The PDK used here is ASAP7 with modified .lib files: the timing, capacitance and power values were changed, while the .lef, .gds and wire RC files are unchanged. All results below are for the modified .lib, and differ from what the original PDK gives.

### src/rtl/shift_unit_arbiter_if.sv
// Handshake bundle between N_REQ shift requesters and the shared shift unit.
//   req_valid/req_data/req_shift : flat per-requester request fields
//                                  (slice i = requester i)
//   req_ready                    : one-hot (or zero) accept, driven by arbiter
//   res_valid/res_data/res_id    : registered result and winning requester
//   res_ready                    : consumer accepts the result
// slave modport = arbiter side, master modport = requester/consumer side.
interface shift_unit_arbiter_if #(
  parameter int N_REQ = 4,
  parameter int ID_W  = 2
);
  logic [N_REQ-1:0]      req_valid;
  logic [32*N_REQ-1:0]   req_data;
  logic [5*N_REQ-1:0]    req_shift;
  logic [N_REQ-1:0]      req_ready;
  logic                  res_valid;
  logic [31:0]           res_data;
  logic [ID_W-1:0]       res_id;
  logic                  res_ready;

  modport slave (
    input  req_valid, req_data, req_shift, res_ready,
    output req_ready, res_valid, res_data, res_id
  );

  modport master (
    output req_valid, req_data, req_shift, res_ready,
    input  req_ready, res_valid, res_data, res_id
  );
endinterface

### src/rtl/shift_unit_arbiter.sv
// Shared 32-bit logical-right barrel shifter with round-robin arbitration.
// Ports:
//   clk    : clock, rising edge
//   rst_n  : asynchronous active-low reset
//   bus    : shift_unit_arbiter_if.slave (request/result handshakes)
// One result register, loaded whenever it is empty or being consumed, so
// back-to-back grants give one result per cycle. The round-robin pointer
// moves only on a grant, to one past the winner.

// Combinational logical right shift, zeros fill from the MSB.
module barrel_shift_right_logical (
  input  logic [31:0] i_op,
  input  logic [4:0]  i_shamt,
  output logic [31:0] o_res
);
  logic [5:0][31:0] w_stage;

  assign w_stage[0] = i_op;
  for (genvar g = 0; g < 5; g++) begin : g_stage
    assign w_stage[g+1] = i_shamt[g] ?
      {{(2**g){1'b0}}, w_stage[g][31:2**g]} : w_stage[g];
  end
  assign o_res = w_stage[5];
endmodule

// Per-requester operand gate: passes the operand only when granted, so the
// lanes can be OR-combined into the shifter input.
module shift_arb_lane (
  input  logic        i_gnt,
  input  logic [31:0] i_data,
  input  logic [4:0]  i_shift,
  output logic [31:0] o_data,
  output logic [4:0]  o_shift
);
  assign o_data  = i_data  & {32{i_gnt}};
  assign o_shift = i_shift & {5{i_gnt}};
endmodule

module shift_unit_arbiter #(
  parameter int N_REQ = 4,
  parameter int ID_W  = 2
) (
  input  logic                 clk,
  input  logic                 rst_n,
  shift_unit_arbiter_if.slave  bus
);
  localparam logic [ID_W:0] NREQ_W = (ID_W+1)'(N_REQ);

  logic [ID_W-1:0]             r_rr_ptr;
  logic                        r_res_valid;
  logic [31:0]                 r_res_data;
  logic [ID_W-1:0]             r_res_id;

  logic                        w_accept;
  logic                        w_any;
  logic [2*N_REQ-1:0]          w_dbl;
  logic [ID_W-1:0]             w_first;
  logic [ID_W:0]               w_sum;
  logic [ID_W-1:0]             w_win;
  logic [ID_W:0]               w_inc;
  logic [ID_W-1:0]             w_ptr_nxt;
  logic [N_REQ-1:0]            w_grant;
  logic [N_REQ-1:0]            w_req_ready;
  logic                        w_xfer;
  logic [N_REQ-1:0][31:0]      w_lane_data;
  logic [N_REQ-1:0][4:0]       w_lane_shift;
  logic [31:0]                 w_op;
  logic [4:0]                  w_shamt;
  logic [31:0]                 w_shifted;

  // rst_n gates accept so req_ready is 0 throughout reset, even though the
  // empty result register would otherwise allow a grant.
  assign w_accept = rst_n & (~r_res_valid | bus.res_ready);
  assign w_any    = |bus.req_valid;

  // Rotate the valid vector so bit 0 is the requester at rr_ptr; the first
  // set bit of the rotated vector is the scan distance to the winner.
  assign w_dbl = {bus.req_valid, bus.req_valid} >> r_rr_ptr;

  always_comb begin
    w_first = '0;
    for (int k = N_REQ-1; k >= 0; k--)
      if (w_dbl[k]) w_first = ID_W'(k);
  end

  assign w_sum     = {1'b0, r_rr_ptr} + {1'b0, w_first};
  assign w_win     = (w_sum >= NREQ_W) ? ID_W'(w_sum - NREQ_W) : ID_W'(w_sum);
  assign w_inc     = {1'b0, w_win} + (ID_W+1)'(1);
  assign w_ptr_nxt = (w_inc == NREQ_W) ? '0 : ID_W'(w_inc);

  assign w_grant     = w_any ? (N_REQ'(1) << w_win) : '0;
  assign w_req_ready = w_accept ? w_grant : '0;
  assign w_xfer      = |w_req_ready;

  for (genvar g = 0; g < N_REQ; g++) begin : g_lane
    shift_arb_lane u_lane (
      .i_gnt   (w_grant[g]),
      .i_data  (bus.req_data[32*g +: 32]),
      .i_shift (bus.req_shift[5*g +: 5]),
      .o_data  (w_lane_data[g]),
      .o_shift (w_lane_shift[g])
    );
  end

  // Grant is one-hot, so OR of gated lanes is the winner's operand.
  always_comb begin
    w_op    = '0;
    w_shamt = '0;
    for (int i = 0; i < N_REQ; i++) begin
      w_op    = w_op    | w_lane_data[i];
      w_shamt = w_shamt | w_lane_shift[i];
    end
  end

  barrel_shift_right_logical u_shift (
    .i_op    (w_op),
    .i_shamt (w_shamt),
    .o_res   (w_shifted)
  );

  always_ff @(posedge clk or negedge rst_n) begin
    if (!rst_n) begin
      r_res_valid <= 1'b0;
      r_res_data  <= '0;
      r_res_id    <= '0;
      r_rr_ptr    <= '0;
    end else if (w_xfer) begin
      r_res_valid <= 1'b1;
      r_res_data  <= w_shifted;
      r_res_id    <= w_win;
      r_rr_ptr    <= w_ptr_nxt;
    end else if (bus.res_ready) begin
      // consumed with nothing new: data/id keep their last values
      r_res_valid <= 1'b0;
    end
  end

  assign bus.req_ready = w_req_ready;
  assign bus.res_valid = r_res_valid;
  assign bus.res_data  = r_res_data;
  assign bus.res_id    = r_res_id;
endmodule

### src/flat_wrapper.sv
// flat-port wrapper written by rule: the top's interface ports become plain ports
module shift_unit_arbiter_flat 
#(
  parameter int N_REQ = 4,
  parameter int ID_W  = 2
)
  (clk, rst_n, bus_req_valid, bus_req_data, bus_req_shift, bus_res_ready, bus_req_ready, bus_res_valid, bus_res_data, bus_res_id);
  shift_unit_arbiter_if #(.N_REQ(N_REQ), .ID_W(ID_W)) bus_i ();
  input  logic clk;
  input  logic rst_n;
  input wire logic [$bits(bus_i.req_valid)-1:0] bus_req_valid;
  input wire logic [$bits(bus_i.req_data)-1:0] bus_req_data;
  input wire logic [$bits(bus_i.req_shift)-1:0] bus_req_shift;
  input wire logic [$bits(bus_i.res_ready)-1:0] bus_res_ready;
  output wire logic [$bits(bus_i.req_ready)-1:0] bus_req_ready;
  output wire logic [$bits(bus_i.res_valid)-1:0] bus_res_valid;
  output wire logic [$bits(bus_i.res_data)-1:0] bus_res_data;
  output wire logic [$bits(bus_i.res_id)-1:0] bus_res_id;
  assign bus_i.req_valid = bus_req_valid;
  assign bus_i.req_data = bus_req_data;
  assign bus_i.req_shift = bus_req_shift;
  assign bus_i.res_ready = bus_res_ready;
  assign bus_req_ready = bus_i.req_ready;
  assign bus_res_valid = bus_i.res_valid;
  assign bus_res_data = bus_i.res_data;
  assign bus_res_id = bus_i.res_id;
  shift_unit_arbiter #(.N_REQ(N_REQ), .ID_W(ID_W)) u_core (.clk(clk), .rst_n(rst_n), .bus(bus_i));
endmodule
### config.mk
export PLATFORM = asap7
export DESIGN_NAME = shift_unit_arbiter_flat
export DESIGN_NICKNAME = d
export VERILOG_FILES = /design/src/rtl/shift_unit_arbiter_if.sv /design/src/rtl/shift_unit_arbiter.sv /design/src/flat_wrapper.sv
export SDC_FILE = /design/constraint.sdc
export NUM_CORES = 1
export LEC_CHECK = 0
export BUFFER_PORTS_ARGS = -buffer_cell BUFx4_ASAP7_75t_R
export CELL_PAD_IN_SITES_DETAIL_PLACEMENT = 1
export CELL_PAD_IN_SITES_GLOBAL_PLACEMENT = 2
export CORE_ASPECT_RATIO = 1.25
export CORE_MARGIN = 1
export CORE_UTILIZATION = 32
export CORNER = TC
export DETAILED_ROUTE_END_ITERATION = 8
export PLACE_DENSITY = 0.83
export SYNTH_ARGS = -nofsm -noshare
export SYNTH_HDL_FRONTEND = slang
export SYNTH_SLANG_ARGS = --single-unit
export TC_NLDM_LIB_FILES = /design/modified/asap7sc7p5t_AO_RVT_TT_nldm_211120.lib /design/modified/asap7sc7p5t_INVBUF_RVT_TT_nldm_220122.lib /design/modified/asap7sc7p5t_OA_RVT_TT_nldm_211120.lib /design/modified/asap7sc7p5t_SIMPLE_RVT_TT_nldm_211120.lib /design/modified/asap7sc7p5t_SEQ_RVT_TT_nldm_220123.lib
### constraint.sdc
# times in ps, capacitances in fF
create_clock -name clk -period 610 [get_ports clk]
set_clock_uncertainty 5 [all_clocks]
set_input_delay 122 -clock clk [delete_from_list [all_inputs] [get_ports clk]]
set_output_delay 122 -clock clk [all_outputs]
set_load 1 [all_outputs]
### asap7_excerpts/config.mk
# From asap7/config.mk (excerpt)
# A value set with ?= is a default, which the design's own settings replace.
export DONT_USE_CELLS          = *x1p*_ASAP7* *xp*_ASAP7*
export DONT_USE_CELLS          += SDF* ICG*
export MIN_ROUTING_LAYER       ?= M2
export MIN_CLK_ROUTING_LAYER   ?= M4
export MAX_ROUTING_LAYER       ?= M7
### asap7_excerpts/tech.lef
# From asap7/lef/asap7_tech_1x_201209.lef (excerpt)
LAYER M2
  TYPE ROUTING ;
  DIRECTION HORIZONTAL ;
  WIDTH 0.018 ;
  PITCH 0.045 0.036 ;
END M2
LAYER M3
  TYPE ROUTING ;
  DIRECTION VERTICAL ;
  PITCH 0.036 ;
  WIDTH 0.018 ;
END M3
LAYER M4
  TYPE ROUTING ;
  DIRECTION HORIZONTAL ;
  PITCH 0.048 ;
  WIDTH 0.024 ;
END M4
LAYER M5
  TYPE ROUTING ;
  DIRECTION VERTICAL ;
  PITCH 0.048 ;
  WIDTH 0.024 ;
END M5
LAYER M6
  TYPE ROUTING ;
  DIRECTION HORIZONTAL ;
  PITCH 0.064 ;
  WIDTH 0.032 ;
END M6
LAYER M7
  TYPE ROUTING ;
  DIRECTION VERTICAL ;
  PITCH 0.064 ;
  WIDTH 0.032 ;
  TYPE ROUTING ;
  DIRECTION VERTICAL ;
END M7
# From asap7/lef/asap7sc7p5t_28_R_1x_220121a.lef (excerpt)
SITE asap7sc7p5t
  CLASS CORE ;
  SIZE 0.054 BY 0.270 ;
END asap7sc7p5t
### asap7_excerpts/setRC.tcl
# From asap7/setRC.tcl (excerpt)
# Resistance in kohm and capacitance in fF, per um of wire. Final timing uses extracted values instead.
set_layer_rc -layer M2 -resistance 4.62311E-02 -capacitance 1.84542E-01
set_layer_rc -layer M3 -resistance 3.63251E-02 -capacitance 1.53955E-01
set_layer_rc -layer M4 -resistance 2.03083E-02 -capacitance 1.89434E-01
set_layer_rc -layer M5 -resistance 1.93005E-02 -capacitance 1.71593E-01
set_layer_rc -layer M6 -resistance 1.18619E-02 -capacitance 1.76146E-01
set_layer_rc -layer M7 -resistance 1.25311E-02 -capacitance 1.47030E-01
set_wire_rc -signal -resistance 3.23151E-02 -capacitance 1.73323E-01
set_wire_rc -clock -resistance 5.13971E-02 -capacitance 1.44549E-01
### asap7_excerpts/modified/cells.lib
/* Modified .lib (not the original ASAP7 values) */
/* An excerpt, not the whole library; the values are the modified ones that the flow read. Cells:
   for some kinds of gate, the type with the most instances after synthesis of run 1. It also covers
   part of the worst setup path after layout of run 1. Some of that path's arcs have their delay
   table, with only the index points near the path's slews and loads. Of an arc's conditions, only
   those that set its delay on the path are kept. The other tables are samples, cut to their first
   index points. Units and nominal conditions, the same in each file, are given once. Other cells,
   attributes and tables are omitted. */
/* /design/modified/asap7sc7p5t_AO_RVT_TT_nldm_211120.lib (modified) */
library (asap7sc7p5t_AO_RVT_TT_nldm_211120) {
  delay_model : table_lookup;
  capacitive_load_unit (1,ff);
  leakage_power_unit : "1pW";
  time_unit : "1ps";
  voltage_unit : "1V";
  nom_voltage : 0.7;
  lu_table_template (delay_template_7x7_x1) {
    variable_1 : input_net_transition;
    variable_2 : total_output_net_capacitance;
  }
  cell (AO21x1_ASAP7_75t_R) {
    area : 0.08748;
    leakage_power () {
      value : 131.04;
    }
    pin (Y) {
      direction : output;
      function : "(A1 * A2) + (B)";
      max_capacitance : 46.08;
    }
    pin (A1) {
      direction : input;
      capacitance : 0.656109;
    }
    pin (A2) {
      direction : input;
      capacitance : 0.672624;
    }
    pin (B) {
      direction : input;
      capacitance : 0.67347;
    }
  }
  cell (AO32x1_ASAP7_75t_R) {
    area : 0.11664;
    pin (Y) {
      direction : output;
      function : "(A1 * A2 * A3) + (B1 * B2)";
      max_capacitance : 46.08;
      timing () {
        related_pin : "A3";
        timing_sense : positive_unate;
        timing_type : combinational;
        when : "(A1 * A2 * B1 * !B2)";
        cell_fall (delay_template_7x7_x1) {
          index_1 ("20, 40");
          index_2 ("0.72, 1.44");
          values ( \
            "43.7571, 48.2036", \
            "50.4157, 54.8651" \
          );
        }
      }
    }
    pin (A1) {
      direction : input;
      capacitance : 0.592831;
    }
    pin (A2) {
      direction : input;
      capacitance : 0.491909;
    }
    pin (A3) {
      direction : input;
      capacitance : 0.549086;
    }
    pin (B1) {
      direction : input;
      capacitance : 0.5228;
    }
    pin (B2) {
      direction : input;
      capacitance : 0.473337;
    }
  }
}
/* /design/modified/asap7sc7p5t_INVBUF_RVT_TT_nldm_220122.lib (modified) */
library (asap7sc7p5t_INVBUF_RVT_TT_nldm_211120) {
  lu_table_template (delay_template_7x7_x1) {
    variable_1 : input_net_transition;
    variable_2 : total_output_net_capacitance;
  }
  cell (BUFx2_ASAP7_75t_R) {
    area : 0.0729;
    leakage_power () {
      value : 73.67;
    }
    pin (Y) {
      direction : output;
      function : "A";
      max_capacitance : 92.16;
    }
    pin (A) {
      direction : input;
      capacitance : 0.731962;
    }
  }
  cell (BUFx6f_ASAP7_75t_R) {
    area : 0.1458;
    pin (Y) {
      direction : output;
      function : "A";
      max_capacitance : 184.32;
      timing () {
        related_pin : "A";
        timing_sense : positive_unate;
        timing_type : combinational;
        cell_rise (delay_template_7x7_x1) {
          index_1 ("10, 20, 40");
          index_2 ("23.04, 46.08");
          values ( \
            "29.7999, 44.7066", \
            "32.9401, 47.7655", \
            "37.8791, 52.7363" \
          );
        }
      }
    }
    pin (A) {
      direction : input;
      capacitance : 1.64793;
    }
  }
  cell (INVx1_ASAP7_75t_R) {
    area : 0.04374;
    leakage_power () {
      value : 41.4386;
    }
    pin (Y) {
      direction : output;
      function : "!A";
      max_capacitance : 46.08;
    }
    pin (A) {
      direction : input;
      capacitance : 0.768711;
    }
  }
  cell (INVx6_ASAP7_75t_R) {
    area : 0.11664;
    pin (Y) {
      direction : output;
      function : "!A";
      max_capacitance : 368.64;
      timing () {
        related_pin : "A";
        timing_sense : negative_unate;
        timing_type : combinational;
        cell_fall (delay_template_7x7_x1) {
          index_1 ("40, 80, 160");
          index_2 ("23.04, 46.08");
          values ( \
            "30.5629, 44.6345", \
            "41.1443, 59.2229", \
            "55.3509, 80.2846" \
          );
        }
      }
    }
    pin (A) {
      direction : input;
      capacitance : 4.31823;
    }
  }
}
/* /design/modified/asap7sc7p5t_OA_RVT_TT_nldm_211120.lib (modified) */
library (asap7sc7p5t_OA_RVT_TT_nldm_211120) {
  lu_table_template (delay_template_7x7_x1) {
    variable_1 : input_net_transition;
    variable_2 : total_output_net_capacitance;
  }
  cell (OA21x2_ASAP7_75t_R) {
    area : 0.10206;
    leakage_power () {
      value : 152.927;
    }
    pin (Y) {
      direction : output;
      function : "(A1 * B) + (A2 * B)";
      max_capacitance : 92.16;
      timing () {
        related_pin : "A1";
        timing_sense : positive_unate;
        timing_type : combinational;
        cell_rise (delay_template_7x7_x1) {
          index_1 ("5, 10, 20");
          index_2 ("1.44, 2.88, 5.76");
          values ( \
            "15.3555, 18.0403, 22.7002", \
            "16.4627, 19.1456, 23.7998", \
            "18.8725, 21.5148, 26.1771" \
          );
        }
      }
    }
    pin (A1) {
      direction : input;
      capacitance : 0.660074;
    }
    pin (A2) {
      direction : input;
      capacitance : 0.69602;
    }
    pin (B) {
      direction : input;
      capacitance : 0.681458;
    }
  }
}
/* /design/modified/asap7sc7p5t_SIMPLE_RVT_TT_nldm_211120.lib (modified) */
library (asap7sc7p5t_SIMPLE_RVT_TT_nldm_211120) {
  lu_table_template (delay_template_7x7_x1) {
    variable_1 : input_net_transition;
    variable_2 : total_output_net_capacitance;
  }
  power_lut_template (power_template_7x7_x1) {
    variable_1 : input_transition_time;
    variable_2 : total_output_net_capacitance;
  }
  cell (AND2x2_ASAP7_75t_R) {
    area : 0.08748;
    leakage_power () {
      value : 136.305;
    }
    pin (Y) {
      direction : output;
      function : "(A * B)";
      max_capacitance : 92.16;
      internal_power () {
        related_pin : "B";
        rise_power (power_template_7x7_x1) {
          index_1 ("5, 10");
          index_2 ("1.44, 2.88, 5.76");
          values ( \
            "0.19786, 0.206817, 0.215989", \
            "0.194038, 0.202897, 0.21228" \
          );
        }
      }
    }
    pin (A) {
      direction : input;
      capacitance : 0.555825;
    }
    pin (B) {
      direction : input;
      capacitance : 0.60527;
    }
  }
  cell (AND4x1_ASAP7_75t_R) {
    area : 0.10206;
    pin (Y) {
      direction : output;
      function : "(A * B * C * D)";
      max_capacitance : 46.08;
      timing () {
        related_pin : "B";
        timing_sense : positive_unate;
        timing_type : combinational;
        cell_rise (delay_template_7x7_x1) {
          index_1 ("10, 20, 40");
          index_2 ("0.72, 1.44, 2.88");
          values ( \
            "24.4141, 27.9043, 33.769", \
            "26.2466, 29.7284, 35.5847", \
            "29.9337, 33.4565, 39.2172" \
          );
        }
      }
    }
    pin (A) {
      direction : input;
      capacitance : 0.683813;
    }
    pin (B) {
      direction : input;
      capacitance : 0.635399;
    }
    pin (C) {
      direction : input;
      capacitance : 0.6317;
    }
    pin (D) {
      direction : input;
      capacitance : 0.652946;
    }
  }
  cell (MAJx2_ASAP7_75t_R) {
    area : 0.13122;
    leakage_power () {
      value : 208.439;
    }
    pin (Y) {
      direction : output;
      function : "(A * B) + (A * C) + (B * C)";
      max_capacitance : 92.16;
      timing () {
        related_pin : "A";
        timing_sense : positive_unate;
        timing_type : combinational;
        cell_rise (delay_template_7x7_x1) {
          index_1 ("5, 10");
          index_2 ("1.44, 2.88");
          values ( \
            "22.4607, 26.4463", \
            "23.9896, 27.9673" \
          );
        }
      }
    }
    pin (A) {
      direction : input;
      capacitance : 0.800808;
    }
    pin (B) {
      direction : input;
      capacitance : 1.51113;
    }
    pin (C) {
      direction : input;
      capacitance : 1.28507;
    }
  }
  cell (NAND2x1_ASAP7_75t_R) {
    area : 0.08748;
    leakage_power () {
      value : 61.1278;
    }
    pin (Y) {
      direction : output;
      function : "(!A) + (!B)";
      max_capacitance : 46.08;
      internal_power () {
        related_pin : "B";
        rise_power (power_template_7x7_x1) {
          index_1 ("5, 10");
          index_2 ("0.72, 1.44, 2.88");
          values ( \
            "0.174506, 0.181447, 0.18707", \
            "0.16764, 0.173079, 0.17937" \
          );
        }
      }
    }
    pin (A) {
      direction : input;
      capacitance : 1.32685;
    }
    pin (B) {
      direction : input;
      capacitance : 1.32704;
    }
  }
  cell (NAND2x2_ASAP7_75t_R) {
    area : 0.1458;
    pin (Y) {
      direction : output;
      function : "(!A) + (!B)";
      max_capacitance : 92.16;
      timing () {
        related_pin : "A";
        timing_sense : negative_unate;
        timing_type : combinational;
        cell_rise (delay_template_7x7_x1) {
          index_1 ("20, 40, 80");
          index_2 ("5.76, 11.52");
          values ( \
            "32.8781, 48.3037", \
            "42.9954, 58.5832", \
            "58.754, 78.1452" \
          );
        }
      }
    }
    pin (A) {
      direction : input;
      capacitance : 2.57555;
    }
    pin (B) {
      direction : input;
      capacitance : 2.73296;
    }
  }
  cell (NOR2x1_ASAP7_75t_R) {
    area : 0.08748;
    leakage_power () {
      value : 84.5247;
    }
    pin (Y) {
      direction : output;
      function : "(!A * !B)";
      max_capacitance : 46.08;
      timing () {
        related_pin : "A";
        timing_sense : negative_unate;
        timing_type : combinational;
        cell_rise (delay_template_7x7_x1) {
          index_1 ("5, 10, 20");
          index_2 ("0.72, 1.44, 2.88");
          values ( \
            "7.78677, 10.1407, 14.778", \
            "9.04829, 11.4208, 16.0822", \
            "11.0512, 13.6912, 18.3776" \
          );
        }
      }
    }
    pin (A) {
      direction : input;
      capacitance : 0.931265;
    }
    pin (B) {
      direction : input;
      capacitance : 0.945977;
    }
  }
  cell (OR3x1_ASAP7_75t_R) {
    area : 0.08748;
    leakage_power () {
      value : 81.9928;
    }
    pin (Y) {
      direction : output;
      function : "(A) + (B) + (C)";
      max_capacitance : 46.08;
      timing () {
        related_pin : "A";
        timing_sense : positive_unate;
        timing_type : combinational;
        cell_rise (delay_template_7x7_x1) {
          index_1 ("5, 10");
          index_2 ("0.72, 1.44");
          values ( \
            "9.71243, 11.9464", \
            "10.9357, 13.1655" \
          );
        }
      }
    }
    pin (A) {
      direction : input;
      capacitance : 0.757132;
    }
    pin (B) {
      direction : input;
      capacitance : 0.707919;
    }
    pin (C) {
      direction : input;
      capacitance : 0.708285;
    }
  }
  cell (TIEHIx1_ASAP7_75t_R) {
    area : 0.04374;
    leakage_power () {
      value : 0.648856;
    }
    pin (H) {
      direction : output;
      function : "1";
    }
  }
}
/* /design/modified/asap7sc7p5t_SEQ_RVT_TT_nldm_220123.lib (modified) */
library (asap7sc7p5t_SEQ_RVT_TT_nldm_220123) {
  lu_table_template (delay_template_7x7) {
    variable_1 : input_net_transition;
    variable_2 : total_output_net_capacitance;
  }
  power_lut_template (passive_power_template_7x1) {
    variable_1 : input_transition_time;
  }
  cell (DFFASRHQNx1_ASAP7_75t_R) {
    area : 0.37908;
    leakage_power () {
      value : 201.988;
    }
    pin (QN) {
      direction : output;
      function : "IQN";
      max_capacitance : 46.08;
      timing () {
        related_pin : "CLK";
        timing_sense : non_unate;
        timing_type : rising_edge;
        cell_rise (delay_template_7x7) {
          index_1 ("20, 40, 80");
          index_2 ("5.76, 11.52");
          values ( \
            "89.2488, 115.006", \
            "95.1616, 120.893", \
            "103.538, 129.288" \
          );
        }
      }
    }
    pin (CLK) {
      direction : input;
      capacitance : 0.467528;
      internal_power () {
        when : "(!D * !RESETN * !SETN * !QN)";
        rise_power (passive_power_template_7x1) {
          index_1 ("5, 10");
          values ( \
            "0.304396, 0.301083" \
          );
        }
      }
    }
    pin (D) {
      direction : input;
      capacitance : 0.567296;
    }
    pin (RESETN) {
      direction : input;
      capacitance : 0.747188;
    }
    pin (SETN) {
      direction : input;
      capacitance : 1.09024;
    }
    ff (IQN,IQNN) {
      clear : "!SETN";
      clocked_on : "CLK";
      next_state : "!D";
      preset : "!RESETN";
    }
  }
}
Results with the modified .lib:
Word level (Yosys, flattened, before mapping) --
Cells that the tools add are included.
Storage, ports and cells: word-level logic and storage cells 46, bits of input ports 155, register bits after elaboration 37
Cells by class: bitwise logic cells 17, $add $sub $neg 3, multiplexer cells 15, $lt $le $gt $ge 1, shift operators 2, equality and inequality tests 1, reductions and logical operators 3
Operators with widths (number):
- $mux W32 | 5
- $and A32 B32 Y32 | 4
- $or A32 B32 Y32 | 3
- $and A5 B5 Y5 | 4
- $or A5 B5 Y5 | 3
- $mux W2 | 6
- $mux W4 | 2
- $reduce_or A4 Y1 | 2
- $shr A8 B2 Y4 | 1
- $shl A1 B2 Y4 const A | 1
- $add A2 B1 Y3 const B | 1
- $add A2 B2 Y3 | 1
- $eq A3 B3 Y1 const B | 1
- $ge A3 B3 Y1 const B | 1
- $mux W1 | 2
- $reduce_bool A2 Y1 | 1
- $sub A2 B1 Y2 const B | 1
- $and A1 B1 Y1 | 1
- $not A1 Y1 | 1
- $or A1 B1 Y1 | 1

Longest topological paths before layout --
Gate-level depths: netlist of run 1.
word-level depth 19, depth in mapped cells 14, mapped depth without buffers 9

Modules after synthesis --
Synthesis of run 1 repeated with hierarchy kept, for this count alone.
Unflattened totals: cells, all modules 672, area total of the unflattened synthesis 75.029 um^2
By module, submodules not included:
- shift_unit_arbiter | area each 31.886 um^2, instances 1, cells an instance 237
- barrel_shift_right_logical | area each 28.446 um^2, instances 1, cells an instance 275
- shift_arb_lane | area each 3.674 um^2, instances 4, cells an instance 40

Worst setup path after synthesis of run 1 --
No wires, ideal clock.
path type input-to-output, start input bus_req_valid[2], end output bus_req_ready[0], arrival time 430.9 ps, path buffers 5, cell stages on the path 9, slack 52.1 ps, path through BUFx2 > BUFx2 > BUFx2 > NOR2x1 > AO21x1 > BUFx2 > BUFx2 > NOR2x1 > AND2x2
Between the ends: longest elaborated chain between the ends 11, elaborated cells between the ends (all ways) 13, those cells by class 2 x add/sub; 1 x order compare; 2 x shift; 7 x mux; 1 x reduce/logical
RTL lines:
- start: declaration | RTL line flat_wrapper.sv:11 | input wire logic [$bits(bus_i.req_valid)-1:0] bus_req_valid;
- $shr A8 B2 Y4 | RTL line shift_unit_arbiter.sv:78 | assign w_dbl = {bus.req_valid, bus.req_valid} >> r_rr_ptr;
- $mux W2 (4 in series) | RTL line shift_unit_arbiter.sv:83 | if (w_dbl[k]) w_first = ID_W'(k);
- $add A2 B2 Y3 | RTL line shift_unit_arbiter.sv:86 | assign w_sum = {1'b0, r_rr_ptr} + {1'b0, w_first};
- $ge A3 B3 Y1 or $sub A2 B1 Y2 (tied branches) | RTL line shift_unit_arbiter.sv:87 | assign w_win = (w_sum >= NREQ_W) ? ID_W'(w_sum - NREQ_W) : ID_W'(w_sum);
- $mux W2 | RTL line shift_unit_arbiter.sv:87
- $shl A1 B2 Y4 | RTL line shift_unit_arbiter.sv:91 | assign w_grant = w_any ? (N_REQ'(1) << w_win) : '0;
- $mux W4 (*) | RTL line shift_unit_arbiter.sv:91
- $mux W4 (*) | RTL line shift_unit_arbiter.sv:92 | assign w_req_ready = w_accept ? w_grant : '0;
- end: declaration | RTL line flat_wrapper.sv:15 | output wire logic [$bits(bus_i.req_ready)-1:0] bus_req_ready;
Mark *: on every way between the ends. The rest lies on a longest branch, timed or not.

Worst setup path in the final report of run 1 --
start register u_core.r_rr_ptr[1], end register u_core.r_res_data[2] (netlist: u_core.bus.res_data[2])
Between the ends: longest elaborated chain between the ends 19, elaborated cells between the ends (all ways) 32, those cells by class 2 x add/sub; 1 x order compare; 2 x shift; 12 x mux; 14 x bitwise; 1 x reduce/logical
RTL lines:
- start: declaration | RTL line shift_unit_arbiter.sv:49 | logic [ID_W-1:0] r_rr_ptr;
- start signal: assignment | RTL line shift_unit_arbiter.sv:131 | r_rr_ptr <= w_ptr_nxt;
- $shr A8 B2 Y4 | RTL line shift_unit_arbiter.sv:78
- $mux W2 (4 in series) | RTL line shift_unit_arbiter.sv:83
- $add A2 B2 Y3 (*) | RTL line shift_unit_arbiter.sv:86
- $ge A3 B3 Y1 or $sub A2 B1 Y2 (tied branches) | RTL line shift_unit_arbiter.sv:87
- $mux W2 (*) | RTL line shift_unit_arbiter.sv:87
- $shl A1 B2 Y4 (*) | RTL line shift_unit_arbiter.sv:91
- $mux W4 (*) | RTL line shift_unit_arbiter.sv:91
- $and A32 B32 Y32 or $and A5 B5 Y5 (tied branches) | RTL line shift_unit_arbiter.sv:35, shift_unit_arbiter.sv:36
- $or A32 B32 Y32 or $or A5 B5 Y5 (tied branches) (3 in series) | RTL line shift_unit_arbiter.sv:110, shift_unit_arbiter.sv:111
- $mux W32 (5 in series) | RTL line shift_unit_arbiter.sv:20 | assign w_stage[g+1] = i_shamt[g] ?
- end signal: assignment | RTL line shift_unit_arbiter.sv:129 | r_res_data <= w_shifted;
- end: declaration | RTL line shift_unit_arbiter.sv:51 | logic [31:0] r_res_data;
Marks and branches as above. A chain may end at the register's enable or synchronous reset.

Cells and area after synthesis of run 1, for the excerpt's cell types --
Instances and area:
- NAND2x1 | number 113, area 9.885 um^2
- AND2x2 | number 69, area 6.036 um^2
- AO21x1 | number 51, area 4.461 um^2
- BUFx2 | number 45, area 3.280 um^2
- INVx1 | number 41, area 1.793 um^2
- DFFASRHQNx1 | number 37, area 14.026 um^2
- OR3x1 | number 33, area 2.887 um^2
- AO32x1 | number 19, area 2.216 um^2
- OA21x2 | number 18, area 1.837 um^2
- AND4x1 | number 16, area 1.633 um^2
- NOR2x1 | number 14, area 1.225 um^2
- BUFx6f | number 4, area 0.583 um^2
- MAJx2 | number 1, area 0.131 um^2
- INVx6 | number 1, area 0.117 um^2
- TIEHIx1 | number 1, area 0.044 um^2
- other types (23) | number 219, area 28.446 um^2
- all cells | number 682, area 78.601 um^2

Cell delays on the worst setup path of the routed design of run 1 --
Loads are pin plus wire capacitance. Wire resistance can move a delay away from a plain table lookup.
Launch: path type reg-to-reg, launch clock arrival 56.2 ps
Arcs:
- DFFASRHQNx1 | timing arc CLK to QN, transitions rise to rise, input wire delay 0.0 ps, slew at the input 22.1 ps, load 9.60 fF, cell delay 105.9 ps
- INVx6 | timing arc A to Y, transitions rise to fall, input wire delay 1.9 ps, slew at the input 106.5 ps, load 25.56 fF, cell delay 46.7 ps
- NAND2x2 | timing arc A to Y, transitions fall to rise, input wire delay 2.8 ps, slew at the input 61.1 ps, load 11.36 fF, cell delay 67.2 ps
- AO21x1 | timing arc A1 to Y, transitions rise to rise, input wire delay 2.8 ps, slew at the input 106.7 ps, load 0.73 fF, cell delay 38.4 ps
- AND4x1 | timing arc B to Y, transitions rise to rise, input wire delay 0.1 ps, slew at the input 16.5 ps, load 1.70 fF, cell delay 30.1 ps
- BUFx6f | timing arc A to Y, transitions rise to rise, input wire delay 0.1 ps, slew at the input 19.7 ps, load 38.31 fF, cell delay 39.7 ps
- NAND2x1 | timing arc A to Y, transitions rise to fall, input wire delay 4.2 ps, slew at the input 64.9 ps, load 2.97 fF, cell delay 33.8 ps
- AO33x2 | timing arc B1 to Y, transitions fall to fall, input wire delay 0.3 ps, slew at the input 39.3 ps, load 0.93 fF, cell delay 60.6 ps
- AO221x1 | timing arc C to Y, transitions fall to fall, input wire delay 0.1 ps, slew at the input 17.4 ps, load 1.59 fF, cell delay 47.1 ps
- AO32x1 | timing arc A3 to Y, transitions fall to fall, input wire delay 0.2 ps, slew at the input 23.7 ps, load 0.79 fF, cell delay 45.4 ps
- AO221x1 | timing arc C to Y, transitions fall to fall, input wire delay 0.1 ps, slew at the input 17.9 ps, load 0.85 fF, cell delay 42.8 ps
End of the path: arrival time 626.5 ps, required time 653.5 ps, slack 27.0 ps

Results with the modified .lib:
==> results of run 1 <==
[layout by cell type (no fill, tap or decap), types with 14 or more instances in the layout]
cell,n
OA21x2,18
AND3x1,38
AND2x2,69
AND4x1,16
AO32x1,19
BUFx4,198
AO33x2,16
OR4x1,18
INVx1,41
AO22x1,15
TIEHIx1,37
DFFASRHQNx1,37
BUFx3,27
NOR2x1,14
NAND2x1,112
AO221x1,35
OR3x1,33
AO21x1,50
[report_power, final]
group	total, mW	internal [mW]	switching (mW)
sequential	0.142	0.123	0.0189
clock	0.0566	0.0320	0.0245
combinational	0.897	0.443	0.454
total	1.10	0.598	0.497
[logic make-up (layout without fill, tap and decap cells)]
family	Yosys count	after routing
flops	37	37
other cells	1	37
buf+inv	104	283
fa+ha+maj	1	1
compound gates	226	226
simple gates	313	313
[state kept, by name, summed over array words and instances, names as in the netlist]
register              flops
u_core.bus.res_id         2
u_core.r_rr_ptr           2
u_core.bus.res_data      32
u_core.bus.res_valid      1
[final timing paths]
kind / end / slack [ps] / depth (start not counted)
worst max-delay path: u_core.bus.res_data[2] / 27 / 10
worst min-delay path: u_core.bus.res_data[8] / 61 / 1
worst max register to register: u_core.bus.res_data[2] / 27 / 10
worst min register to register: u_core.bus.res_data[8] / 61 / 1
max in group asynchronous: u_core.bus.res_data[11] / 500 / 1
min in group asynchronous: u_core.bus.res_data[21] / 71 / 1
[timing repair]
item,CTS,global route
hold buffers,0,0
setup buffers,0,0
resized for setup,0,1
setup endpoints to repair,0,13
[stage by stage]
step,util [%],hold WS [ps]
final,42.9,60.8
after global routing,42.9,62.5
after CTS,42.8,61.0
after detailed placement,42.5,61.7
after global placement,42.5,61.9
after floorplan,-,58.8
[worst max-delay path: stages (launching register included)]
cell and delay (ps):
DFFASRHQNx1 106, INVx6 47, NAND2x2 67, AO21x1 38
AND4x1 30, BUFx6f 40, NAND2x1 34, AO33x2 61
AO221x1 47, AO32x1 45, AO221x1 43
[area by class of cell]
type,instances,area (sq um)
multi-input cells,540,57.5
well taps,128,3.73
flip-flops and latches,37,14.0
clock buffers,8,0.816
inverters,42,1.91
repair buffers,233,24.0
fillers,1656,138
tie cells,37,1.62
[routing by layer]
metal / vias up / global-route usage [%]
M7: - / 0
M6: 0 / 0
M5: 0 / 3.19
M4: 97 / 4.42
M3: 573 / 22.3
M2: 4227 / 22.0
M1: 2961 / -
==> results.md, run 1 <==
* Crit path required time at 653 ps
* Final GP Congestion at 0.577
* Synthesized-area fraction occupied by adder cells at 0.167%
* Share of cells above drive strength 1 at 44.7%
* Simple-gate area share of the yosys netlist at 35.7%
* Worst Setup SP: u_core.r_rr_ptr[1]
* Pre-CTS setup slack at 7.04 ps
* Most frequent cell after synthesis: NAND2x1
* Post-synthesis compound-gate area fraction at 37.2%
* Area fraction of the dominant cell type after synthesis at 17.8%
* M3 wire len at 1390 um
* Via count at 7,858
* Chip Height at 19.5 um
* Peak Freq at 1720 MHz
* Worst setup path category: flip-flop to flip-flop
* Largest family of logic cells by synthesized area: compound AO/OA/AOI/OAI gates
* Mapped cell area at 78.6 sq um
* Dpl cell area at 103 sq um
* XOR/XNOR share of the synthesized area at 0%
* Yosys reg bits at 37
* Nets at 1,051
* VDD IR max at 2.31 mV
* Element type at the critical path start: flip-flop
* Diode count at 0
* First drt pass iteration count at 4
* Tot Pwr at 1.10 mW
* Largest net degree at the start of global routing at 39
* Min-Delay Path Class: flip-flop to flip-flop
* Ys Warns at 1
* Power Dens Cells at 10,600 nW/um^2
* Core Box Area at 242 sq um
* Clk slew on worst S/H paths at 22 ps
* Worst skew pair latency at 56 ps
* CP max FO at 35
* Synth unique cells at 38
* Tmin final at 583 ps
* Synth top area cells: DFFASRHQNx1 (18%), NAND2x1 (13%), AND2x2 (7.7%)
* Max Used Layer: M5
* Slew Viols, Final at 0
* CTS tree: built
* Setup violators final at 0
* Tcrit/Tclk final at 95.6%
* Dominant cell type by area after synthesis: DFFASRHQNx1
* Fin area at 104 sq um
* Hold Startpoint: u_core.bus.res_data[8]
* Post-route insts no fill at 1,025
* Setup TNS at 0 ps
* DR WL M4 at 321 um
* GRT overflow at 0
* Clk buf depth at 2
* Worst r2r src: u_core.r_rr_ptr[1]
* Wire per inst at 2.75 um
* Async set-reset flop share out of synthesis at 100%
* Post-route DRC violation count at 0
* Routed WL at 2820 um
* Vias per cell at 7.67
* Layout overhead on the synthesized area at 31.8%
* LEAKAGE at 63.2 nW
* CTS buffer count at 5
* Post-synth top flop: DFFASRHQNx1
* Worst Setup End Kind: flip-flop
* Max_slew headroom at 51.0%
* First-pass GRT wire length at 4240 um
* DRT iter0 DRCs at 203
* Status: finished clean
* GRT Total Usage at 10.7%
* Die ar. at 313 sq um
* Final-report hold violation count at 0
* Top cells by count, synth: NAND2x1 (113), AND2x2 (69), AO21x1 (51)
* PortBufs at 193
* Unrepaired setup endpoints after global routing: false
* I/O pin cnt at 194
* Wire length on M2 at 982 um
* Vias in the first global route at 7,451
* Clk sink count at 37
* Worst-Margin Slew at 157 ps
* Post-Syn Instances at 682
* Setup ws final at 27.0 ps
* Seq/Total Area, Yosys at 17.8%
* DIE WIDTH at 16.0 um
* CP arrival at 626 ps
* Dpl cells at 1,017
* Clock tree root buffer cell: BUFx4
* Max_cap viols at 0
* Initial core utilization at 32.5%
* Final ANT Viol Nets at 0
* Hpwl dp at 2420 um
* Avg Inst Size Synth at 0.115 sq um
* H-Tree Depth at 2
* Core Rows at 64
(Power assumes the default switching activity.)
==> run 2: changes to the inputs <==
--- a/config.mk
+++ b/config.mk
@@ -5,6 +5,7 @@
 export SDC_FILE = /design/constraint.sdc
 export NUM_CORES = 1
 export LEC_CHECK = 0
+export ABC_AREA = 1
 export BUFFER_PORTS_ARGS = -buffer_cell BUFx4_ASAP7_75t_R
 export CELL_PAD_IN_SITES_DETAIL_PLACEMENT = 1
 export CELL_PAD_IN_SITES_GLOBAL_PLACEMENT = 2
Results with the modified .lib:
==> run 2 against run 1 <==
Compared with the run above:
- sequential share of layout area down 0.78 points
- clock-buffer cell count down 1
- worst setup slack better by 13 ps
- critical path depth up 8
- register-to-register slack better by 13 ps
- synthesized cell count up 17%
- area after synthesis up 9.2%
- first-iteration DRC count down 74%
- final area up 6.1%
- final cell count up 11%
- maximum frequency up 2.3%
==> results.md, run 2 <==
* Max_cap viols at 0
* Tcrit/Tclk final at 93.4%
* Vias per cell at 6.21
* I/O pin cnt at 194
* Largest net degree at the start of global routing at 39
* Yosys reg bits at 37
* Clk slew on worst S/H paths at 24 ps
* Chip Height at 20.3 um
* CTS buffer count at 5
* R2R setup slack at 40 ps
* CP max FO at 32
* Cts hold-fix bufs at 0
* Max_slew headroom at 51.6%
* Layout overhead on the synthesized area at 28.0%
* Top cells by count, synth: INVx1 (185), NOR2x1 (161), OAI22x1 (78)
* Hpwl dp at 1980 um
* First-pass GRT wire length at 3630 um
* Mapped cell area at 85.8 sq um
* Grt M3 use at 16.7%
* Critical-path cell list: INVx2 -> NOR2x1 -> NOR2x1 -> NOR2x1 -> OAI22x1 -> NOR2x2 -> XOR2x2 -> NOR2x2 -> OAI21x1 -> OAI21x1 -> OR2x2 -> NOR2x1 -> NOR3x1 -> OA21x2 -> NOR2x1 -> NOR2x1 -> OR2x2 -> OAI22x1
* Most frequent cells in the layout: BUFx4 (198), INVx1 (185), NOR2x1 (161), OAI22x1 (78), OAI21x1 (77)
* Most frequent CP cell: NOR2x1
* CTS tree: built
* Final ANT Viol Nets at 0
* Setup bufs post-CTS at 0
* Max incr delay on CP at 119 ps
* Wire per inst at 2.00 um
* Commonest non-fill, non-tap cell in the layout: BUFx4
* Async set-reset flop share out of synthesis at 100%
* Post-synth top flop: DFFASRHQNx1
* Post-Syn Instances at 799
* Peak Freq at 1760 MHz
* H-Tree Depth at 2
* CP arrival at 600 ps
* DRT iter0 DRCs at 52
* PortBufs at 193
* DR WL M4 at 209 um
* Final Util at 41.7%
* Synth unique cells at 30
* Core Rows at 67
* Final GP Congestion at 0.569
* Seq/Total Area, Yosys at 16.3%
* Worst setup path category: flip-flop to flip-flop
* Share of cells above drive strength 1 at 32.2%
* Diode count at 0
* Most frequent cell after synthesis: INVx1
* Clock tree root buffer cell: BUFx4
* Clk sink count at 37
* Synth top area cells: NOR2x1 (16%), DFFASRHQNx1 (16%), OAI22x1 (13%)
* Via count at 7,089
* Final-report hold violation count at 0
* Die ar. at 338 sq um
* Clk buf depth at 2
* Core Box Area at 264 sq um
* Area fraction of the dominant cell type after synthesis at 16.4%
* Post-route DRC violation count at 0
* Crit path required time at 640 ps
* Setup violators final at 0
* Worst skew pair latency at 57 ps
* Routed WL at 2280 um
* Grt M2 use at 17.8%
* First drt pass iteration count at 3
* M4 Use GR at 3.62%
* Avg Inst Size Synth at 0.107 sq um
* Element type at the critical path start: flip-flop
* Min-Delay Path Class: flip-flop to flip-flop
* Slew Viols, Final at 0
* Unrepaired setup endpoints after global routing: false
* Post-CTS sizing at 0
* Initial core utilization at 32.5%
* DIE WIDTH at 16.6 um
* Dominant cell type by area after synthesis: NOR2x1
* Cell family contributing the most delay on the critical path: simple AND/OR/NAND/NOR gates
* Status: finished clean
* Worst Setup End Kind: flip-flop
* M3 wire len at 1070 um
* GRT overflow at 0
* CP max stage cell: DFFASRHQNx1
* Setup TNS at 0 ps
* Crit path buf inv count at 1
* GR peak layer: M2
* Nets at 1,161
* Tmin final at 570 ps
* Vias in the first global route at 7,053
* Ys Warns at 1
* Wire length on M2 at 889 um
* Worst-Margin Slew at 155 ps
* GRT Total Usage at 8.30%
* Max FFs per register at 32
-- run 2: kinds of logic after synthesis --
family / count (synthesis) / share of synthesized area [%]
simple gates: 298 / 36.4
xor+xnor: 4 / 0.747
buf+inv: 237 / 14.6
compound gates: 222 / 31.8
flops: 37 / 16.3
other cells: 1 / 0.0510
-- run 2: layer usage --
| layer | part of all wire [%] | up-vias |
|---|---|---|
| M1 | - | 2939 |
| M2 | 39 | 3716 |
| M3 | 47 | 336 |
| M4 | 9.2 | 98 |
| M5 | 4.7 | 0 |
| M6 | 0 | 0 |
| M7 | 0 | - |
-- run 2: layout make-up --
class | count | area (sq um)
fillers | 1880 | 154
multi-input cells | 524 | 59.2
repair buffers | 212 | 21.9
flip-flops and latches | 37 | 14.0
inverters | 189 | 8.34
well taps | 134 | 3.91
tie cells | 37 | 1.62
clock buffers | 7 | 0.831
clock inverters | 1 | 0.0729
-- run 2: path summary, 6_finish.rpt --
path                                          from                       to  depth (start not counted)
setup / recovery                u_core.r_rr_ptr[0]  u_core.bus.res_data[17]                         18
hold / removal             u_core.bus.res_data[29]  u_core.bus.res_data[29]                          1
setup reg to reg                u_core.r_rr_ptr[0]  u_core.bus.res_data[17]                         18
hold reg to reg            u_core.bus.res_data[29]  u_core.bus.res_data[29]                          1
max in group asynchronous                    rst_n   u_core.bus.res_data[1]                          1
min in group asynchronous                    rst_n  u_core.bus.res_data[14]                          1
-- run 2: metrics by stage --
step	cells	area (sq um)	worst slack, ps	hold WS (ps)
3_3_place_gp	1133	109	39.6	53.5
5_1_grt	1141	110	16.9	54.2
6_report	1141	110	40.3	52.5
2_1_floorplan	835	87.4	115	51.8
3_5_place_dp	1133	109	34.4	53.9
4_1_cts	1141	110	43.4	53.0
-- run 2: worst reg2reg max path, stage by stage, from the launching register on --
cell and delay [ps]:
DFFASRHQNx1 119, INVx2 36, NOR2x1 14, NOR2x1 14, NOR2x1 16, OAI22x1 19
NOR2x2 15, XOR2x2 39, NOR2x2 18, OAI21x1 36, OAI21x1 19, OR2x2 57
NOR2x1 41, NOR3x1 18, OA21x2 21, NOR2x1 14, NOR2x1 14, OR2x2 23
OAI22x1 9
Power of run 2 is not shown: default switching activity piles up to over one toggle a cycle in this logic, so the estimate is an artifact.
==> run 3: changes to the inputs <==
--- a/config.mk
+++ b/config.mk
@@ -11,11 +11,13 @@
 export CELL_PAD_IN_SITES_GLOBAL_PLACEMENT = 2
 export CORE_ASPECT_RATIO = 1.25
 export CORE_MARGIN = 1
-export CORE_UTILIZATION = 32
+export CORE_UTILIZATION = 33
 export CORNER = TC
 export DETAILED_ROUTE_END_ITERATION = 8
-export PLACE_DENSITY = 0.83
+export PLACE_DENSITY = 0.84
 export SYNTH_ARGS = -nofsm -noshare
 export SYNTH_HDL_FRONTEND = slang
+export SYNTH_HIERARCHICAL = 1
+export SYNTH_MINIMUM_KEEP_SIZE = 0
 export SYNTH_SLANG_ARGS = --single-unit
 export TC_NLDM_LIB_FILES = /design/modified/asap7sc7p5t_AO_RVT_TT_nldm_211120.lib /design/modified/asap7sc7p5t_INVBUF_RVT_TT_nldm_220122.lib /design/modified/asap7sc7p5t_OA_RVT_TT_nldm_211120.lib /design/modified/asap7sc7p5t_SIMPLE_RVT_TT_nldm_211120.lib /design/modified/asap7sc7p5t_SEQ_RVT_TT_nldm_220123.lib
Results with the modified .lib:
==> run 3 against run 2 <==
Compared with the run above:
- synthesized cell count decreased by 3.3%
- routed wire length up 0.31%
- core utilization grew 1.4 points
==> results.md, run 3 <==
* Async set-reset flop share out of synthesis at 100%
* Area fraction of the dominant cell type after synthesis at 17.8%
* Worst skew pair latency at 55 ps
* Final-report hold violation count at 0
* Top cells by count, synth: AND2x2 (175), NOR2x1 (143), OAI21x1 (75)
* Peak Freq at 1760 MHz
* CTS buffer count at 5
* Ys Warns at 38
* Post-synth top flop: DFFASRHQNx1
* Min-Delay Path Class: flip-flop to flip-flop
* Max incr delay on CP at 111 ps
* Final ANT Viol Nets at 0
* Worst Setup End Kind: flip-flop
* Crit Reg-Reg Endpoint: u_core/bus.res_data[12]
* H-Tree Depth at 2
* Unrepaired setup endpoints after global routing: false
* Clock tree root buffer cell: BUFx4
* Max FFs per register at 32
* Post-CTS sizing at 0
* Worst setup path category: flip-flop to flip-flop
* Max_slew headroom at 31.0%
* Tmin final at 567 ps
* Core Rows at 66
* Setup TNS at 0 ps
* R2R setup slack at 43 ps
* CP max stage cell: DFFASRHQNx1
* Via count at 7,024
* Hold Startpoint: u_core/bus.res_valid
* Mapped cell area at 86.0 sq um
* DR WL M4 at 174 um
* Die ar. at 330 sq um
* CTS tree: built
* Vias in the first global route at 7,206
* Routed WL at 2280 um
* CP arrival at 598 ps
* Worst-Margin Slew at 221 ps
* Largest net degree at the start of global routing at 66
* R2r worst-path depth at 20
* First-pass GRT wire length at 3660 um
* Clk buf depth at 2
* Chip Height at 20.0 um
* M3 wire len at 1110 um
* Status: finished clean
* Fin area at 110 sq um
* Yosys reg bits at 37
* Post-Syn Instances at 773
* GRT Total Usage at 8.56%
* DIE WIDTH at 16.4 um
* Most frequent cell after synthesis: AND2x2
* Clk sink count at 37
* Slew Viols, Final at 0
* Seq/Total Area, Yosys at 16.3%
* Element type at the critical path start: flip-flop
* Fillers at 1,779
* Core Box Area at 256 sq um
* GRT overflow at 0
* CP max FO at 19
* Max_cap viols at 0
* Dpl cell area at 109 sq um
* Diode count at 0
* Worst r2r src: u_core/r_rr_ptr[0]
* Tcrit/Tclk final at 93.0%
* Wire length on M2 at 890 um
* Initial core utilization at 33.6%
* Vias per cell at 6.24
* Layout overhead on the synthesized area at 28.2%
* DRT iter0 DRCs at 61
* Setup bufs post-CTS at 0
* Crit path required time at 641 ps
* Final GP Congestion at 0.574
* Hold path depth at 1
* Synth top area cells: AND2x2 (18%), DFFASRHQNx1 (16%), NOR2x1 (15%)
* Nets at 1,147
* First drt pass iteration count at 3
* Clk slew on worst S/H paths at 22 ps
* Wire per inst at 2.03 um
* I/O pin cnt at 194
* Setup violators final at 0
* WHS Endpoint: u_core/bus.res_valid
* Critical-path cell list: INVx1 -> NOR2x1 -> OAI21x1 -> OAI21x1 -> NOR2x1 -> OAI21x1 -> XOR2x2 -> NOR2x1 -> AND2x2 -> BUFx6f -> AND2x2 -> OR4x1 -> BUFx6f -> BUFx6f -> NOR3x1 -> NOR2x1 -> OAI21x1 -> NOR2x1 -> OAI21x1 -> AO21x1
* Cts hold-fix bufs at 0
* Share of cells above drive strength 1 at 47.7%
* Hpwl dp at 1970 um
* Most frequent cells in the layout: BUFx4 (198), AND2x2 (175), NOR2x1 (143), OAI21x1 (75), NOR3x1 (70)
* PortBufs at 193
* Commonest non-fill, non-tap cell in the layout: BUFx4
* Dominant cell type by area after synthesis: AND2x2
* Avg Inst Size Synth at 0.111 sq um
* Post-route DRC violation count at 0
* Synth unique cells at 28
[run 3: changes by cell type after synthesis, sizes merged, moves of 8 or more]
| cell | before | now |
|---|---|---|
| OR2 | 13 | 5 |
| NOR3 | 62 | 70 |
| NAND2 | 13 | 4 |
| OAI22 | 78 | 2 |
| INV | 189 | 67 |
| AND2 | 13 | 178 |
| NOR2 | 168 | 146 |
| OR4 | 4 | 41 |
| AO21 | 3 | 33 |
| OA21 | 57 | 39 |
[run 3: logic make-up after synthesis]
| kind of cell | share of synthesized area [%] |
|---|---|
| AOI/OAI and AO/OA | 18.5 |
| xor gates and xnor gates | 0.560 |
| buffers and inverters | 10.3 |
| DFF | 16.3 |
| other | 0.0509 |
| and+or+nand+nor | 54.3 |
[run 3: layout make-up]
type                       count  area (sq um)  area share [%]
clock buffer                   8         0.904           0.820
inverter                      67          3.06            2.78
multi-input combinational    616          63.1            57.2
sequential                    37          14.0            12.7
tap                          132          3.85            3.49
tie                           37          1.62            1.47
timing repair buffer         228          23.7            21.5
[run 3: through the flow]
| stage | setup WS [ps] | hold slack [ps] | std cells | util (%) |
|---|---|---|---|---|
| floorplan | 40.5 | 55.3 | 809 | - |
| global placement | 14.3 | 57.7 | 1117 | 42.7 |
| detailed placement | 9.23 | 58.4 | 1117 | 42.7 |
| CTS | 42.5 | 57.8 | 1125 | 43.1 |
| global route | 14.6 | 60.5 | 1125 | 43.1 |
| finish | 42.6 | 56.9 | 1125 | 43.1 |
[run 3: critical path, delay by kind of cell, from the launching register on]
kind / cells / cell delay [ps]
buffers and inverters: 4 / 126
XOR/XNOR: 1 / 35
AND/OR/NAND/NOR: 9 / 169
flip-flops: 1 / 111
AO/OA/AOI/OAI: 6 / 82
[run 3: worst max-delay path by stage]
stage / from / endpoint / slack, ps / cells past startpoint
after floorplan: bus_req_valid[0] / u_core/bus.res_data[3] / 41 / 21
after global placement: bus_req_valid[0] / u_core/bus.res_data[6] / 14 / 21
after detailed placement: bus_req_valid[0] / u_core/bus.res_data[6] / 9 / 21
after CTS: u_core/r_rr_ptr[0] / u_core/bus.res_data[6] / 42 / 20
after global routing: u_core/r_rr_ptr[0] / u_core/bus.res_data[6] / 15 / 20
final: u_core/r_rr_ptr[0] / u_core/bus.res_data[12] / 43 / 20
[run 3: layer usage]
| layer | share of wire, % | global-route usage, % | up-vias |
|---|---|---|---|
| M2 | 39 | 19.0 | 3698 |
| M6 | 0 | 0 | 0 |
| M3 | 49 | 17.3 | 310 |
| M7 | 0 | 0 | - |
| M1 | - | - | 2923 |
| M4 | 7.6 | 2.89 | 93 |
| M5 | 4.6 | 2.49 | 0 |
Power of run 3 is left out for the same reason.
